File: src/rtl/foy4_dec_if.sv
// Symbol/decoder bus for foy4_dec: line-side inputs, level codes and decoded outputs.
// Everything except clk and reset travels over this interface.
interface foy4_dec_if #(
  parameter int CNT_W = 8
);
  logic             in_valid;
  logic [1:0]       sym;
  logic [1:0]       a;
  logic [1:0]       b;
  logic             d_out;
  logic             d_valid;
  logic [7:0]       byte_out;
  logic             byte_valid;
  logic             sym_err;
  logic             cfg_err;
  logic [CNT_W-1:0] err_cnt;

  modport master (
    output in_valid, sym, a, b,
    input  d_out, d_valid, byte_out, byte_valid, sym_err, cfg_err, err_cnt
  );

  modport slave (
    input  in_valid, sym, a, b,
    output d_out, d_valid, byte_out, byte_valid, sym_err, cfg_err, err_cnt
  );
endinterface

File: src/rtl/foy4_dec.sv
// foy4 line decoder: maps symbols to levels, recovers transition-coded bits,
// assembles LSB-first bytes and counts illegal symbols with saturation.
module foy4_dec #(
  parameter int CNT_W = 8
) (
  input  logic       clk,
  input  logic       reset,
  foy4_dec_if.slave  bus
);
  typedef enum logic {HUNT, LOCK} state_t;

  state_t           state_reg, state_next;
  logic             prev_level_reg, prev_level_next;
  logic [2:0]       bit_cnt_reg, bit_cnt_next;
  logic [7:0]       shift_reg, shift_next;
  logic             d_out_reg, d_out_next;
  logic             d_valid_reg, d_valid_next;
  logic [7:0]       byte_out_reg, byte_out_next;
  logic             byte_valid_reg, byte_valid_next;
  logic             sym_err_reg, sym_err_next;
  logic             cfg_err_reg;
  logic [CNT_W-1:0] err_cnt_reg, err_cnt_next;

  logic is_a, is_b, legal, level, dbit;

  always_comb begin
    state_next      = state_reg;
    prev_level_next = prev_level_reg;
    bit_cnt_next    = bit_cnt_reg;
    shift_next      = shift_reg;
    d_out_next      = d_out_reg;
    d_valid_next    = 1'b0;
    byte_out_next   = byte_out_reg;
    byte_valid_next = 1'b0;
    sym_err_next    = 1'b0;
    err_cnt_next    = err_cnt_reg;

    // Code a takes priority so a transient a==b still yields a defined level.
    is_a  = (bus.sym == bus.a);
    is_b  = (bus.sym == bus.b);
    legal = is_a | is_b;
    level = ~is_a;
    dbit  = level ^ prev_level_reg;

    if (bus.in_valid) begin
      if (cfg_err_reg) begin
        state_next = HUNT;
      end else if (!legal) begin
        sym_err_next = 1'b1;
        if (err_cnt_reg != {CNT_W{1'b1}})
          err_cnt_next = err_cnt_reg + CNT_W'(1);
        if (state_reg == LOCK) begin
          bit_cnt_next = 3'd0;
          state_next   = HUNT;
        end
      end else if (state_reg == HUNT) begin
        prev_level_next = level;
        state_next      = LOCK;
      end else begin
        d_out_next              = dbit;
        d_valid_next            = 1'b1;
        prev_level_next         = level;
        shift_next[bit_cnt_reg] = dbit;
        bit_cnt_next            = bit_cnt_reg + 3'd1;
        if (bit_cnt_reg == 3'd7) begin
          byte_out_next   = {dbit, shift_reg[6:0]};
          byte_valid_next = 1'b1;
        end
      end
    end
  end

  always_ff @(posedge clk or negedge reset) begin
    if (!reset) begin
      state_reg      <= LOCK;
      prev_level_reg <= 1'b0;
      bit_cnt_reg    <= 3'd0;
      shift_reg      <= 8'd0;
      d_out_reg      <= 1'b0;
      d_valid_reg    <= 1'b0;
      byte_out_reg   <= 8'd0;
      byte_valid_reg <= 1'b0;
      sym_err_reg    <= 1'b0;
      cfg_err_reg    <= 1'b0;
      err_cnt_reg    <= '0;
    end else begin
      state_reg      <= state_next;
      prev_level_reg <= prev_level_next;
      bit_cnt_reg    <= bit_cnt_next;
      shift_reg      <= shift_next;
      d_out_reg      <= d_out_next;
      d_valid_reg    <= d_valid_next;
      byte_out_reg   <= byte_out_next;
      byte_valid_reg <= byte_valid_next;
      sym_err_reg    <= sym_err_next;
      cfg_err_reg    <= (bus.a == bus.b);
      err_cnt_reg    <= err_cnt_next;
    end
  end

  assign bus.d_out      = d_out_reg;
  assign bus.d_valid    = d_valid_reg;
  assign bus.byte_out   = byte_out_reg;
  assign bus.byte_valid = byte_valid_reg;
  assign bus.sym_err    = sym_err_reg;
  assign bus.cfg_err    = cfg_err_reg;
  assign bus.err_cnt    = err_cnt_reg;
endmodule

File: src/flat_wrapper.sv
// flat-port wrapper written by rule: the top's interface ports become plain ports
module foy4_dec_flat 
#(
  parameter int CNT_W = 8
)
  (clk, reset, bus_in_valid, bus_sym, bus_a, bus_b, bus_d_out, bus_d_valid, bus_byte_out, bus_byte_valid, bus_sym_err, bus_cfg_err, bus_err_cnt);
  foy4_dec_if #(.CNT_W(CNT_W)) bus_i ();
  input  logic clk;
  input  logic reset;
  input wire logic [$bits(bus_i.in_valid)-1:0] bus_in_valid;
  input wire logic [$bits(bus_i.sym)-1:0] bus_sym;
  input wire logic [$bits(bus_i.a)-1:0] bus_a;
  input wire logic [$bits(bus_i.b)-1:0] bus_b;
  output wire logic [$bits(bus_i.d_out)-1:0] bus_d_out;
  output wire logic [$bits(bus_i.d_valid)-1:0] bus_d_valid;
  output wire logic [$bits(bus_i.byte_out)-1:0] bus_byte_out;
  output wire logic [$bits(bus_i.byte_valid)-1:0] bus_byte_valid;
  output wire logic [$bits(bus_i.sym_err)-1:0] bus_sym_err;
  output wire logic [$bits(bus_i.cfg_err)-1:0] bus_cfg_err;
  output wire logic [$bits(bus_i.err_cnt)-1:0] bus_err_cnt;
  assign bus_i.in_valid = bus_in_valid;
  assign bus_i.sym = bus_sym;
  assign bus_i.a = bus_a;
  assign bus_i.b = bus_b;
  assign bus_d_out = bus_i.d_out;
  assign bus_d_valid = bus_i.d_valid;
  assign bus_byte_out = bus_i.byte_out;
  assign bus_byte_valid = bus_i.byte_valid;
  assign bus_sym_err = bus_i.sym_err;
  assign bus_cfg_err = bus_i.cfg_err;
  assign bus_err_cnt = bus_i.err_cnt;
  foy4_dec #(.CNT_W(CNT_W)) u_core (.clk(clk), .reset(reset), .bus(bus_i));
endmodule
File: config.mk
export PLATFORM = ihp-sg13g2
export DESIGN_NAME = foy4_dec_flat
export DESIGN_NICKNAME = d
export VERILOG_FILES = /design/src/rtl/foy4_dec_if.sv /design/src/rtl/foy4_dec.sv /design/src/flat_wrapper.sv
export SDC_FILE = /design/constraint.sdc
export NUM_CORES = 1
export LEC_CHECK = 0
export BUFFER_PORTS_ARGS = -buffer_cell sg13g2_buf_4
export CAP_MARGIN = 10
export CORE_ASPECT_RATIO = 1.4
export CORE_MARGIN = 18
export CORE_UTILIZATION = 33
export DETAILED_ROUTE_END_ITERATION = 10
export PLACE_DENSITY = 0.63
export SYNTH_ARGS = -nofsm -noshare
export SYNTH_HDL_FRONTEND = slang
export SYNTH_SLANG_ARGS = --single-unit
File: constraint.sdc
create_clock -name clk -period 0.9 [get_ports clk]
set_input_delay 0.09 -clock clk [delete_from_list [all_inputs] [get_ports clk]]
set_output_delay 0.09 -clock clk [all_outputs]
set_load 0.1 [all_outputs]
File: ihp-sg13g2_excerpts/config.mk
# Excerpt of ihp-sg13g2/config.mk
# The design's config.mk overrides what is set with ?=.
export DONT_USE_CELLS += \
sg13g2_lgcp_1 \
sg13g2_sighold \
sg13g2_slgcp_1 \
sg13g2_dfrbp_2
export CORE_MARGIN ?= 17.5
export PLACE_DENSITY ?= 0.65
export MIN_ROUTING_LAYER    ?= Metal2
export MAX_ROUTING_LAYER    ?= Metal5
File: ihp-sg13g2_excerpts/tech.lef
# Excerpt of ihp-sg13g2/lef/sg13g2_tech.lef
LAYER Metal1
  TYPE ROUTING ;
  DIRECTION HORIZONTAL ;
  PITCH 0.42 ;
  WIDTH 0.16 ;
END Metal1
LAYER Metal2
  TYPE ROUTING ;
  DIRECTION VERTICAL ;
  PITCH 0.48 ;
  WIDTH 0.20 ;
END Metal2
LAYER Metal3
  TYPE ROUTING ;
  DIRECTION HORIZONTAL ;
  PITCH 0.42 ;
  WIDTH 0.20 ;
END Metal3
LAYER Metal4
  TYPE ROUTING ;
  DIRECTION VERTICAL ;
  PITCH 0.48 ;
  WIDTH 0.20 ;
END Metal4
LAYER Metal5
  TYPE ROUTING ;
  DIRECTION HORIZONTAL ;
  PITCH 0.42 ;
  WIDTH 0.20 ;
END Metal5
# Excerpt of ihp-sg13g2/lef/sg13g2_stdcell.lef
SITE CoreSite
  CLASS CORE ;
  SIZE 0.48 BY 3.78 ;
END CoreSite
File: ihp-sg13g2_excerpts/setRC.tcl
# Excerpt of ihp-sg13g2/setRC.tcl
# Resistance in kohm and capacitance in pF, per um of wire. Final timing uses extracted values instead.
set_layer_rc -layer Metal2 -resistance 2.53519E-03 -capacitance 1.69121E-04
set_layer_rc -layer Metal3 -resistance 1.54329E-03 -capacitance 1.82832E-04
set_layer_rc -layer Metal4 -resistance 6.31424E-04 -capacitance 1.66454E-04
set_layer_rc -layer Metal5 -resistance 6.84051E-04 -capacitance 8.57431E-05
set_wire_rc -signal -resistance 2.07259E-03 -capacitance 1.73072E-04
set_wire_rc -clock -resistance 2.48603E-03 -capacitance 1.44812E-04
File: ihp-sg13g2_excerpts/cells.lib
/* Excerpt of the cell library that the flow read, with its values unchanged. Cells: for some kinds
   of gate, the type with the most instances after synthesis (run 1). Some cells of the worst setup
   path after layout (run 1) are included. Some of that path's arcs have their delay table, in full.
   The other tables are samples, cut to their first index points. Other cells, attributes and tables
   are omitted. */
/* ihp-sg13g2/lib/sg13g2_stdcell_typ_1p20V_25C.lib */
library (sg13g2_stdcell_typ_1p20V_25C) {
  delay_model : table_lookup;
  capacitive_load_unit (1,pf);
  leakage_power_unit : "1pW";
  time_unit : "1ns";
  voltage_unit : "1V";
  nom_temperature : 25;
  nom_voltage : 1.2;
  operating_conditions (sg13g2_stdcell_typ_1p20V_25C) {
    process : 1;
    temperature : 25;
    voltage : 1.2;
  }
  lu_table_template (TIMING_DELAY_7x7ds1) {
    variable_1 : input_net_transition;
    variable_2 : total_output_net_capacitance;
  }
  power_lut_template (passive_POWER_7x1ds1) {
    variable_1 : input_transition_time;
  }
  cell (sg13g2_dfrbpq_1) {
    area : 48.9888;
    cell_leakage_power : 510.516;
    pin (Q) {
      direction : "output";
      function : "IQ";
    }
    pin (CLK) {
      direction : "input";
      capacitance : 0.00276968;
      internal_power () {
        rise_power (passive_POWER_7x1ds1) {
          index_1 ("0.0186, 0.0966, 0.174");
          values ( \
            "0.0110468, 0.0106605, 0.0106869" \
          );
        }
      }
    }
    pin (D) {
      direction : "input";
      capacitance : 0.00141962;
    }
    pin (RESET_B) {
      direction : "input";
      capacitance : 0.00508666;
    }
    ff (IQ,IQN) {
      clear : "RESET_B'";
      clocked_on : "CLK";
      next_state : "D";
    }
  }
  cell (sg13g2_dfrbpq_2) {
    area : 50.8032;
    pin (Q) {
      direction : "output";
      function : "IQ";
      timing () {
        related_pin : "CLK";
        timing_sense : non_unate;
        timing_type : rising_edge;
        cell_fall (TIMING_DELAY_7x7ds1) {
          index_1 ("0.0186, 0.0966, 0.174, 0.3294, 0.6408, 1.263, 2.5074");
          index_2 ("0.001, 0.0468, 0.078, 0.1296, 0.216, 0.36, 0.6");
          values ( \
            "0.166796, 0.229169, 0.264228, 0.321604, 0.417295, 0.576601, 0.841756", \
            "0.204373, 0.266674, 0.301771, 0.359087, 0.454836, 0.614001, 0.879566", \
            "0.229688, 0.291984, 0.327085, 0.384473, 0.480137, 0.639458, 0.904642", \
            "0.266348, 0.328652, 0.363775, 0.42114, 0.516847, 0.676008, 0.941281", \
            "0.317347, 0.379652, 0.414753, 0.472102, 0.567793, 0.727, 0.992259", \
            "0.386113, 0.448498, 0.483598, 0.540978, 0.636648, 0.795895, 1.06114", \
            "0.47277, 0.535037, 0.570129, 0.627507, 0.723248, 0.882508, 1.14765" \
          );
        }
      }
    }
    pin (CLK) {
      direction : "input";
      capacitance : 0.00277906;
    }
    pin (D) {
      direction : "input";
      capacitance : 0.00142328;
    }
    pin (RESET_B) {
      direction : "input";
      capacitance : 0.00513072;
    }
    ff (IQ,IQN) {
      clear : "RESET_B'";
      clocked_on : "CLK";
      next_state : "D";
    }
  }
  cell (sg13g2_inv_1) {
    area : 5.4432;
    cell_leakage_power : 63.0032;
    pin (Y) {
      direction : "output";
      function : "!(A)";
    }
    pin (A) {
      direction : "input";
      capacitance : 0.00286745;
    }
  }
  cell (sg13g2_mux2_1) {
    area : 18.144;
    cell_leakage_power : 246.339;
    pin (X) {
      direction : "output";
      function : "(!S*A0)+(S*A1)";
    }
    pin (A0) {
      direction : "input";
      capacitance : 0.00278055;
    }
    pin (A1) {
      direction : "input";
      capacitance : 0.00288461;
    }
    pin (S) {
      direction : "input";
      capacitance : 0.00505031;
    }
  }
  cell (sg13g2_nor2b_2) {
    area : 12.7008;
    pin (Y) {
      direction : "output";
      function : "!(A+!B_N)";
      timing () {
        related_pin : "A";
        timing_sense : negative_unate;
        timing_type : combinational;
        cell_rise (TIMING_DELAY_7x7ds1) {
          index_1 ("0.0186, 0.0966, 0.174, 0.3294, 0.6408, 1.263, 2.5074");
          index_2 ("0.001, 0.0468, 0.078, 0.1296, 0.216, 0.36, 0.6");
          values ( \
            "0.0307219, 0.166918, 0.257092, 0.405377, 0.653767, 1.06762, 1.75655", \
            "0.0513053, 0.202243, 0.292557, 0.441398, 0.690123, 1.10406, 1.79484", \
            "0.0617032, 0.235822, 0.327424, 0.476224, 0.724669, 1.13937, 1.82792", \
            "0.0761514, 0.293664, 0.394833, 0.548381, 0.797729, 1.21153, 1.90119", \
            "0.0947806, 0.380969, 0.505954, 0.681406, 0.944173, 1.36145, 2.05083", \
            "0.118572, 0.500238, 0.662401, 0.883606, 1.19224, 1.64553, 2.34493", \
            "0.148311, 0.654464, 0.874507, 1.16672, 1.56439, 2.11179, 2.89584" \
          );
        }
      }
    }
    pin (A) {
      direction : "input";
      capacitance : 0.00567165;
    }
    pin (B_N) {
      direction : "input";
      capacitance : 0.00268047;
    }
  }
  cell (sg13g2_xnor2_1) {
    area : 14.5152;
    cell_leakage_power : 194.767;
    pin (Y) {
      direction : "output";
      function : "!(A^B)";
    }
    pin (A) {
      direction : "input";
      capacitance : 0.00562179;
    }
    pin (B) {
      direction : "input";
      capacitance : 0.00508831;
    }
  }
}
## After elaboration in Yosys (flattened, before gate mapping)

Index checks and enable logic that the tools add are counted.

| word-level totals | value |
|---|---|
| output and inout port bits | 21 |
| bits in registers | 34 |

| operators by class | value |
|---|---|
| order comparisons | 2 |
| add/subtract/negate cells | 2 |
| multiplexer cells | 20 |
| reduce and logical (&&, ||, !) cells | 6 |
| bitwise operators | 5 |
| eq/ne operators | 5 |

Operators with widths:

| kind | number |
|---|---|
| $mux W1 | 15 |
| $mux W3 | 3 |
| $add A8 B1 Y8 const B | 1 |
| $bwmux W8 | 1 |
| $ne A8 B8 Y1 const B | 1 |
| $reduce_and A4 Y1 | 2 |
| $eq A2 B2 Y1 | 3 |
| $reduce_and A3 Y1 | 2 |
| $reduce_and A5 Y1 | 1 |
| $lt A3 B4 Y1 const B | 1 |
| $add A3 B1 Y3 const B | 1 |
| $demux W1 S3 | 1 |
| $eq A3 B3 Y1 const B | 1 |
| $ge A3 B1 Y1 const B | 1 |
| $not A1 Y1 | 3 |
| $logic_and A1 B1 Y1 | 1 |
| $or A1 B1 Y1 | 1 |
| $xor A1 B1 Y1 | 1 |

## Longest topological paths before layout

Gate-level depths: netlist (run 1).

| depth | value |
|---|---|
| depth in word-level cells | 6 |
| gate-level depth with buffers | 5 |

## Worst setup path before layout (run 1)

OpenSTA, ideal clock, no wires.

| path | value |
|---|---|
| path kind | register -> register |
| from | reg u_core.err_cnt_reg[0], in the netlist u_core.bus.err_cnt[0] |
| to | reg u_core.err_cnt_reg[1], in the netlist u_core.bus.err_cnt[1] |
| setup time | 0.139 ns |
| arrival time | 1.164 ns |
| slack | -0.403 ns |
| cell stages (with the launch flop) | 6 |
| clock period less this slack | 1.303 ns |
| cell sequence | dfrbpq_1 > and4_1 > buf_1 > nand4_1 > nand4_1 > xnor2_1 |

| on the way | value |
|---|---|
| cells in the longest elaborated chain, start to end | 2 |
| elaborated cells between the ends (all ways) | 3 |

Ends and longest elaborated chain:

| what | RTL line | RTL |
|---|---|---|
| from (decl) | foy4_dec.sv:22 | `logic [CNT_W-1:0] err_cnt_reg, err_cnt_next;` |
| from (signal assigned) | foy4_dec.sv:97 | `err_cnt_reg <= err_cnt_next;` |
| branches (longest 2 deep; another with $add A8 B1 Y8) | n/a |  |

Several ways; the timed one is not identified.
A chain may end at the register's enable or synchronous reset.

## Worst setup path after layout (run 1)

| path | value |
|---|---|
| from | reg u_core.cfg_err_reg, in the netlist u_core.bus.cfg_err |
| to | reg u_core.byte_out_reg[7], in the netlist u_core.bus.byte_out[7] |

| on the way | value |
|---|---|
| cells in the longest elaborated chain, start to end | 2 |

Ends and longest elaborated chain:

| what | RTL line | RTL |
|---|---|---|
| from (decl) | foy4_dec.sv:21 | `logic cfg_err_reg;` |
| from (signal assigned) | foy4_dec.sv:96 | `cfg_err_reg <= (bus.a == bus.b);` |
| $not A1 Y1 (no source line) | n/a |  |
| $reduce_and A5 Y1 (no source line) | n/a |  |
| to (signal assigned) | foy4_dec.sv:93 | `byte_out_reg <= byte_out_next;` |
| to (decl) | foy4_dec.sv:18 | `logic [7:0] byte_out_reg, byte_out_next;` |

Every way passes these cells.

## Cells and area after synthesis (run 1), for the excerpt's cell types

Instances and area:

| cell | number | area (µm²) |
|---|---|---|
| dfrbpq_1 | 33 | 1616.6 |
| mux2_1 | 20 | 362.9 |
| xnor2_1 | 8 | 116.1 |
| inv_1 | 8 | 43.5 |
| nor2b_2 | 1 | 12.7 |
| types not in the excerpt (20) | 55 | 560.5 |
| all cells | 125 | 2712.4 |

## Cell delays on the worst setup path of the routed design (run 1)

With extracted wires. A load is pins plus wire; the timer also models wire resistance, so a delay can differ from the table's value at that load.

| launch | value |
|---|---|
| path kind | register -> register |
| launch clock arrival | 0.2132 ns |

Arcs:

| cell | arc | edges | wire delay to the input (ns) | input slew (ns) | fanout | load capacitance (pF) | cell delay (ns) |
|---|---|---|---|---|---|---|---|
| dfrbpq_2 | CLK->Q | rise->fall | 0.0000 | 0.0385 | 2 | 0.0110 | 0.1900 |
| nor2b_2 | A->Y | fall->rise | 0.0001 | 0.0305 | 2 | 0.0092 | 0.0586 |
| nand2_2 | A->Y | rise->fall | 0.0001 | 0.0554 | 3 | 0.0095 | 0.0582 |
| or4_1 | C->X | fall->fall | 0.0001 | 0.0451 | 2 | 0.0164 | 0.2346 |
| buf_8 | A->X | fall->fall | 0.0003 | 0.0864 | 7 | 0.0428 | 0.1100 |
| mux2_1 | S->X | fall->rise | 0.0009 | 0.0324 | 1 | 0.0040 | 0.1306 |

| at the end point | value |
|---|---|
| arrival time | 0.9966 ns |
| required time | 0.9994 ns |
| slack | 0.0028 ns |

==> impl_metrics.py, run 1 <==
metrics = {
    "status": {
        "status": "finished clean",
    },
    "yosys": {
        "yosys_warnings": 1,
        "synth-seq-cells": 33,
        "yosys_most_used_dff": "dfrbpq_1",
        "avgSynthCellArea_um2": 21.7,
        "synth_cell_types": 25,
        "synth_nets": 134,
        "syn_inst": 125,
        "ys_seq_area_share_pct": 59.6,
        "syn-cell-area_um2": 2710,
    },
    "sta": {
        "slew_headroom_pct": 91.0,
        "hold_viol": 0,
        "clock_skew_ns": 0.00290,
        "fmax_ghz": 1.11,
        "rsz0062_at_grt": "yes",
        "post-route-period-util_pct": 99.7,
        "layout_min_cycle_time_ns": 0.897,
        "drv_fanout": 0,
        "drv_slew": 0,
        "worst_slack_ns": 0.00281,
        "setup_viol": 0,
        "tightest_slew_ns": 0.225,
        "whs_ns": 0.0793,
    },
    "drt": {
        "vias_per_cell": 5.37,
        "ant_nets": 0,
        "num_vias": 1074,
        "avgRoutedWirePerCell_um": 22.4,
        "drtIter0Drc": 87,
        "firstDrtPassIters": 4,
        "drt_wl_total_um": 4490,
        "route.detailed.drc": 0,
    },
    "clock_network": {
        "path_clk_slew_ns": 0.04,
        "cts_tree": "built",
        "clock-sinks": 33,
        "ctsHoldBuffers": 0,
        "clkLatencyLatePin_ns": 0.22,
        "cts_buffers": 9,
        "clock_path_buffers": 2,
        "htreeDepth": 3,
        "cts-root-buf": "buf_4",
    },
    "power": {
        "irDropWorstVdd_v": 0.00752,
        "p_leak_nw": 297,
        "total_power_mw": 5.25,
        "power_density_nw_per_um2": 1430,
    },
    "layout": {
        "finalNetCount": 204,
        "area_growth_pct": 35.1,
        "diodes": 0,
        "layout-drive-gt1-share_pct": 35.0,
        "layout_common_cells": "buf_4 (41), buf_1 (26), dfrbpq_1 (23)",
        "regArea_um2": 1630,
        "n_fill_cell": 486,
        "final_common_cell": "buf_4",
        "multiInputGateArea_um2": 1070,
        "final_area_um2": 3660,
    },
    "floorplanning": {
        "io_pins": 30,
        "fp.dieH_um": 143,
        "core-area_um2": 8080,
        "rows": 28,
        "initial_utilization_pct": 33.6,
        "fp.dieW_um": 113,
        "dieArea_um2": 16100,
        "nWellTaps": 0,
    },
    "worst_setup_path": {
        "cp-end-kind": "flip-flop",
        "start_kind": "flip-flop",
        "path_max_fanout": 7,
        "crit_type": "reg -> reg",
        "required_ns": 1.00,
        "worstPathArrival_ns": 1.00,
    },
    "flow_run": {
        "drv_cap": 0,
    },
    "grt": {
        "grt_pass1_vias": 1191,
        "overflow": 0,
        "grt_max_degree": 9,
        "antenna_found_initial": 0,
        "track_usage_pct": 4.37,
        "grt_pass1_wl_um": 7450,
    },
    "worst_hold_path": {
        "hold_path.class": "in -> async",
    },
    "placement": {
        "dp_hpwl_um": 3580,
        "gp_congestion": 0.517,
        "place_area_um2": 3470,
        "place_ws_ns": -0.184,
        "numPortBuffers": 29,
    },
}
worst max-delay path, cell delays in order (launching register included):
cell      delay, ns
dfrbpq_2       0.19
nor2b_2        0.06
nand2_2        0.06
or4_1          0.23
buf_8          0.11
mux2_1         0.13
metal layers:
layer | wire length, µm | track usage [%] | vias up
Metal2 | 2700 | 12.2 | 459
Metal5 | 0 | 0 | -
Metal3 | 1760 | 6.10 | 2
Metal4 | 25 | 0 | 0
Metal1 | - | - | 613
per-stage QoR:
stage	TNS, ns	util (%)	std cells
CTS	0	45.0	199
global route	-0.392	45.4	200
floorplan	-1.93	-	125
finish	0	45.4	200
detailed placement	-2.83	42.9	183
global placement	-2.36	42.9	183
logic make-up (layout without fill, tap and decap cells):
family                 Yosys count  count (layout)  synth area share [%]
multiplexers                    20              20                  13.4
XOR/XNOR                        10              10                  5.35
AND/OR/NAND/NOR                 40              40                  14.9
flip-flops                      33              33                  59.6
AO/OA/AOI/OAI                    8               8                  3.01
buffers and inverters           14              89                  3.81
report_power, final:
part           internal [mW]  total [mW]  switching [mW]
clock                  0.389       0.743           0.353
combinational          0.616        1.79            1.18
sequential              2.56        2.72           0.161
total                   3.56        5.25            1.69
synth_stat cells (2+ instances only):
cell,n,area [µm²]
a22oi_1,3,32.5
and2_1,4,36.3
buf_1,3,21.8
buf_4,2,29.0
dfrbpq_1,33,1620
inv_1,8,43.5
mux2_1,20,363
nand2_1,5,36.3
nand2b_1,3,27.2
nand3_1,5,45.4
nand3b_1,2,25.4
nand4_1,6,65.3
nor2_1,2,14.5
nor4_1,6,65.3
o21ai_1,3,27.2
or2_1,2,18.1
or4_1,2,29.0
xnor2_1,8,116
xor2_1,2,29.0
worst paths after layout:
check                           slack (ns)  cells after the start                   from                endpoint
worst min-delay path                  0.08                      1                  reset   u_core.bus.err_cnt[5]
worst min register to register        0.30                      2  u_core.prev_level_reg   u_core.prev_level_reg
worst max register to register       0.003                      5     u_core.bus.cfg_err  u_core.bus.byte_out[7]
max in group asynchronous             0.53                      2                  reset        u_core.state_reg
min in group clk                      0.08                      3               bus_a[1]      u_core.bus.cfg_err
worst max-delay path                 0.003                      5     u_core.bus.cfg_err  u_core.bus.byte_out[7]
layout make-up:
cell class | count | share of cell area (%)
Sequential cell | 33 | 44.6
Multi-Input combinational cell | 78 | 29.2
Timing Repair Buffer | 65 | 20.4
Clock buffer | 9 | 3.57
Inverter | 8 | 1.24
Clock inverter | 7 | 1.04
repair_timing:
item,in CTS,in global routing
endpoints found under the setup margin,0,23
setup buffers,0,1
gates resized for setup,0,6
Note: power is estimated with default switching activity, not from simulation.
==> inputs of run 2 (changes only) <==
==> constraint.sdc (replaced) <==
create_clock -name clk -period 0.9 [get_ports clk]
set_input_delay 0.09 -clock clk [delete_from_list [all_inputs] [get_ports clk]]
set_output_delay 0.09 -clock clk [all_outputs]
set_load 0.005 [all_outputs]
==> run 2 against run 1 <==
- utilization increased by 0.29 points
- via count grew 7.3%
- highest routed layer is now Metal5
- largest power group unchanged
- clock skew up 0.0022 ns
- critical path depth is the same
- final area is 0.64% higher
- combinational power is 40% lower
- die area did not move
- setup slack gained 0.011 ns
- sequential share of layout area is 0.63 points lower
- wire length up 7.8%
==> impl_metrics.py, run 2 (same netlist as run 1, synthesis figures left out) <==
metrics = {
    "status": {
        "status": "finished clean",
    },
    "sta": {
        "fmax_ghz": 1.13,
        "fin_tns_setup_ns": 0,
        "hold_viol": 0,
        "tightest_slew_ns": 0.234,
        "clock_skew_ns": 0.00508,
        "slew_headroom_pct": 90.7,
        "drv_fanout": 0,
        "rsz0062_at_grt": "yes",
        "post-route-period-util_pct": 98.5,
        "setup_viol": 0,
        "layout_min_cycle_time_ns": 0.887,
        "drv_slew": 0,
    },
    "clock_network": {
        "path_clk_slew_ns": 0.04,
        "clkLatencyLatePin_ns": 0.22,
        "clock-sinks": 33,
        "cts-root-buf": "buf_4",
        "htreeDepth": 3,
        "cts_tree": "built",
        "clock_path_buffers": 2,
        "cts_buffers": 9,
        "ctsHoldBuffers": 0,
    },
    "power": {
        "p_leak_nw": 298,
        "power_density_nw_per_um2": 1220,
        "irDropWorstVdd_v": 0.00550,
    },
    "floorplanning": {
        "core-area_um2": 8080,
        "dieArea_um2": 16100,
        "fp.dieW_um": 113,
        "io_pins": 30,
        "nWellTaps": 0,
        "initial_utilization_pct": 33.6,
        "rows": 28,
        "fp.dieH_um": 143,
    },
    "layout": {
        "final_common_cell": "buf_4",
        "finalNetCount": 212,
        "layout-drive-gt1-share_pct": 29.8,
        "area_growth_pct": 35.9,
        "diodes": 0,
        "n_fill_cell": 475,
        "fin_cells": 208,
        "layout_common_cells": "buf_4 (40), buf_1 (35), dfrbpq_1 (30)",
    },
    "worst_setup_path": {
        "crit_type": "reg -> reg",
        "cp_slowest_cell": "or4_1",
        "start_kind": "flip-flop",
        "worstPathArrival_ns": 0.99,
        "path_max_fanout": 8,
        "crit_path_max_incr_delay_ns": 0.22,
        "timing.critical_path.cells": "nor2b_2 -> nand2_2 -> or4_1 -> buf_8 -> mux2_1",
        "cp-end-kind": "flip-flop",
        "required_ns": 1.00,
        "ff2ff_setup_slack_ns": 0.01,
    },
    "grt": {
        "grt_pass1_wl_um": 7850,
        "track_usage_pct": 4.65,
        "grt_max_degree": 9,
        "grt_pass1_vias": 1197,
        "overflow": 0,
        "antenna_found_initial": 0,
    },
    "drt": {
        "route.metal4.wl_um": 51,
        "firstDrtPassIters": 4,
        "num_vias": 1152,
        "vias_per_cell": 5.54,
        "route.detailed.drc": 0,
        "ant_nets": 0,
        "drt_wl_total_um": 4840,
        "avgRoutedWirePerCell_um": 23.3,
        "dr_wl_metal3_um": 1730,
        "wl_metal2_um": 3040,
        "drtIter0Drc": 77,
    },
    "placement": {
        "dp_hpwl_um": 3770,
        "gp_congestion": 0.514,
        "placedCellCount": 188,
        "numPortBuffers": 29,
    },
    "flow_run": {
        "drv_cap": 0,
    },
    "worst_hold_path": {
        "hold_path.class": "in -> async",
    },
}
-- run 2: cell types whose count changed in the layout (fill, tap and decap cells not counted), sizes merged --
cell / change
buf: +8
-- run 2: layout make-up --
class	count	area, µm²	area share [%]
timing repair buffer	73	782	21.2
clock buffer	9	131	3.54
multi-input combinational	78	1070	29.0
inverter	8	45.4	1.23
clock inverter	7	38.1	1.03
sequential	33	1620	44.0
-- run 2: through the flow --
step                setup slack, ns  hold WS [ns]  area (µm²)  utilization (%)  power [mW]
CTS                         -0.0134        0.0671        3600             44.6        4.50
finish                       0.0135        0.0729        3690             45.6        4.51
global route                -0.0383        0.0482        3690             45.6        4.76
floorplan                  -0.00560         0.187        2710                -        3.14
detailed placement           -0.226         0.304        3380             41.9        3.71
global placement             -0.181         0.287        3380             41.9        3.67
-- run 2: report_power, final --
part           internal (mW)  switching (mW)
clock network          0.389           0.361
logic                  0.608           0.469
registers               2.54           0.147
total                   3.53           0.977
-- run 2: critical path: cells and delay by family (launching register included) --
family        cells  cell delay [ns]
buf+inv           1             0.11
flops             1             0.19
mux               1             0.13
simple gates      3             0.34
-- run 2: path summary, 6_finish.rpt --
kind | startpoint | end | cells after the start
max in group asynchronous | reset | u_core.bus.err_cnt[7] | 2
worst max-delay path | u_core.bus.cfg_err | u_core.bus.byte_out[3] | 5
min in group clk | bus_a[0] | u_core.bus.cfg_err | 3
worst max register to register | u_core.bus.cfg_err | u_core.bus.byte_out[3] | 5
worst min-delay path | reset | u_core.bus.byte_out[5] | 1
worst min register to register | u_core.prev_level_reg | u_core.prev_level_reg | 2
-- run 2: layer usage --
layer	global-route usage (%)	part of all wire, %	vias to the layer above
Metal5	0	0.33	-
Metal4	0	1.1	2
Metal3	6.01	36	19
Metal2	13.6	63	498
Metal1	-	-	633
-- run 2: repair_timing --
item                       in CTS  in global routing
pin swaps                       2                 12
setup buffers                   0                  4
resized for setup               8                 12
cloned                          0                  0
setup endpoints to repair      16                 26
hold endpoints to repair        0                  0
==> inputs of run 3 (changes only) <==
--- a/config.mk
+++ b/config.mk
@@ -11,7 +11,7 @@
 export CORE_MARGIN = 18
 export CORE_UTILIZATION = 33
 export DETAILED_ROUTE_END_ITERATION = 10
-export PLACE_DENSITY = 0.63
+export GPL_ROUTABILITY_DRIVEN = 0
 export SYNTH_ARGS = -nofsm -noshare
 export SYNTH_HDL_FRONTEND = slang
 export SYNTH_SLANG_ARGS = --single-unit
==> run 3 against run 2 <==
- sequential share of layout area down 0.26 points
- clock power down 2%
- register-to-register slack hardly changed
- die area unchanged
- hold slack improved by 0.0082 ns
- via count is 0.26% lower
- largest power group unchanged
- largest cell class unchanged
==> impl_metrics.py, run 3 (same netlist as run 1, synthesis figures left out) <==
metrics = {
    "layout": {
        "diodes": 0,
        "finalCoreUtilization_pct": 45.9,
        "final_area_um2": 3710,
        "layout-drive-gt1-share_pct": 30.3,
        "regArea_um2": 1620,
        "multiInputGateArea_um2": 1070,
        "fin_cells": 208,
        "layout_common_cells": "buf_4 (40), buf_1 (35), dfrbpq_1 (31)",
        "finalNetCount": 212,
        "area_growth_pct": 36.6,
        "n_fill_cell": 479,
        "final_common_cell": "buf_4",
    },
    "worst_setup_path": {
        "cp-end-kind": "flip-flop",
        "worstPathArrival_ns": 0.98,
        "start_kind": "flip-flop",
        "crit_type": "reg -> reg",
        "path_max_fanout": 8,
        "required_ns": 1.01,
    },
    "drt": {
        "drtIter0Drc": 67,
        "drt_wl_total_um": 4810,
        "avgRoutedWirePerCell_um": 23.1,
        "vias_per_cell": 5.52,
        "ant_nets": 0,
        "route.detailed.drc": 0,
        "firstDrtPassIters": 4,
        "num_vias": 1149,
    },
    "power": {
        "irDropWorstVdd_v": 0.00811,
        "p_leak_nw": 296,
        "power_density_nw_per_um2": 1210,
        "total_power_mw": 4.50,
    },
    "grt": {
        "grt_max_degree": 9,
        "overflow": 0,
        "antenna_found_initial": 0,
        "track_usage_pct": 4.71,
        "grt_pass1_vias": 1177,
        "grt_pass1_wl_um": 7910,
    },
    "floorplanning": {
        "rows": 28,
        "nWellTaps": 0,
        "core-area_um2": 8080,
        "dieArea_um2": 16100,
        "fp.dieH_um": 143,
        "io_pins": 30,
        "initial_utilization_pct": 33.6,
        "fp.dieW_um": 113,
    },
    "clock_network": {
        "cts_buffers": 9,
        "cts-root-buf": "buf_4",
        "ctsHoldBuffers": 0,
        "htreeDepth": 3,
        "clkLatencyLatePin_ns": 0.22,
        "clock_path_buffers": 2,
        "cts_tree": "built",
        "clock-sinks": 33,
        "path_clk_slew_ns": 0.04,
    },
    "sta": {
        "worst_slack_ns": 0.0233,
        "post-route-period-util_pct": 97.4,
        "drv_fanout": 0,
        "rsz0062_at_grt": "yes",
        "tightest_slew_ns": 0.235,
        "layout_min_cycle_time_ns": 0.877,
        "fmax_ghz": 1.14,
        "slew_headroom_pct": 90.6,
        "clock_skew_ns": 0.00290,
        "hold_viol": 0,
        "fin_tns_setup_ns": 0,
        "setup_viol": 0,
        "drv_slew": 0,
        "whs_ns": 0.0811,
    },
    "placement": {
        "place_ws_ns": -0.217,
        "dp_hpwl_um": 3790,
        "numPortBuffers": 29,
        "place_area_um2": 3350,
        "placedCellCount": 183,
    },
    "status": {
        "status": "finished clean",
    },
    "worst_hold_path": {
        "hold_path.class": "in -> async",
    },
    "flow_run": {
        "drv_cap": 0,
    },
}
[run 3: cell types whose count changed in the layout (fill, tap and decap cells not counted)]
cell      change
nand2_1       -1
dfrbpq_1      +1
nand2_2       +1
buf_8         +1
inv_2         +1
dfrbpq_2      -1
inv_1         -1
buf_2         -1
[run 3: what timing repair did]
action | in CTS | in global routing
setup buffers | 0 | 9
pin swaps | 0 | 11
endpoints found under the setup margin | 7 | 24
resized for setup | 6 | 14
[run 3: final cells by class]
cell class,count,area share (%)
inverters,8,1.27
flip-flops and latches,33,43.7
clock buffers,9,3.53
multi-input cells,78,28.9
repair buffers,73,21.5
clock inverters,7,1.03
[run 3: critical path, cell delays in order, from the launching register on]
cell	delay, ns
dfrbpq_1	0.18
nor2b_2	0.07
nand2_2	0.07
buf_8	0.10
buf_8	0.07
nor2_2	0.10
mux2_1	0.18
[run 3: final timing paths]
check                      slack [ns]  depth (start not counted)                    end             startpoint
max                              0.02                          6       u_core.bus.d_out     u_core.bus.cfg_err
min                              0.08                          1  u_core.bus.byte_valid                  reset
max reg2reg                      0.02                          6       u_core.bus.d_out     u_core.bus.cfg_err
min reg2reg                      0.31                          2  u_core.prev_level_reg  u_core.prev_level_reg
max in group asynchronous        0.52                          2  u_core.bus.err_cnt[0]                  reset
min in group clk                 0.08                          3     u_core.bus.cfg_err               bus_b[1]
[run 3: power by group]
group | total (mW) | switching, mW | internal (mW)
clock | 0.736 | 0.347 | 0.389
combinational | 1.07 | 0.467 | 0.607
sequential | 2.69 | 0.150 | 2.54
total | 4.50 | 0.964 | 3.53
[run 3: metal layers]
layer / wire length [µm] / up-vias / global-route usage, %
Metal4: 71 / 0 / 0
Metal1: - / 637 / -
Metal2: 2980 / 498 / 13.8
Metal3: 1760 / 14 / 6.08
Metal5: 0 / - / 0
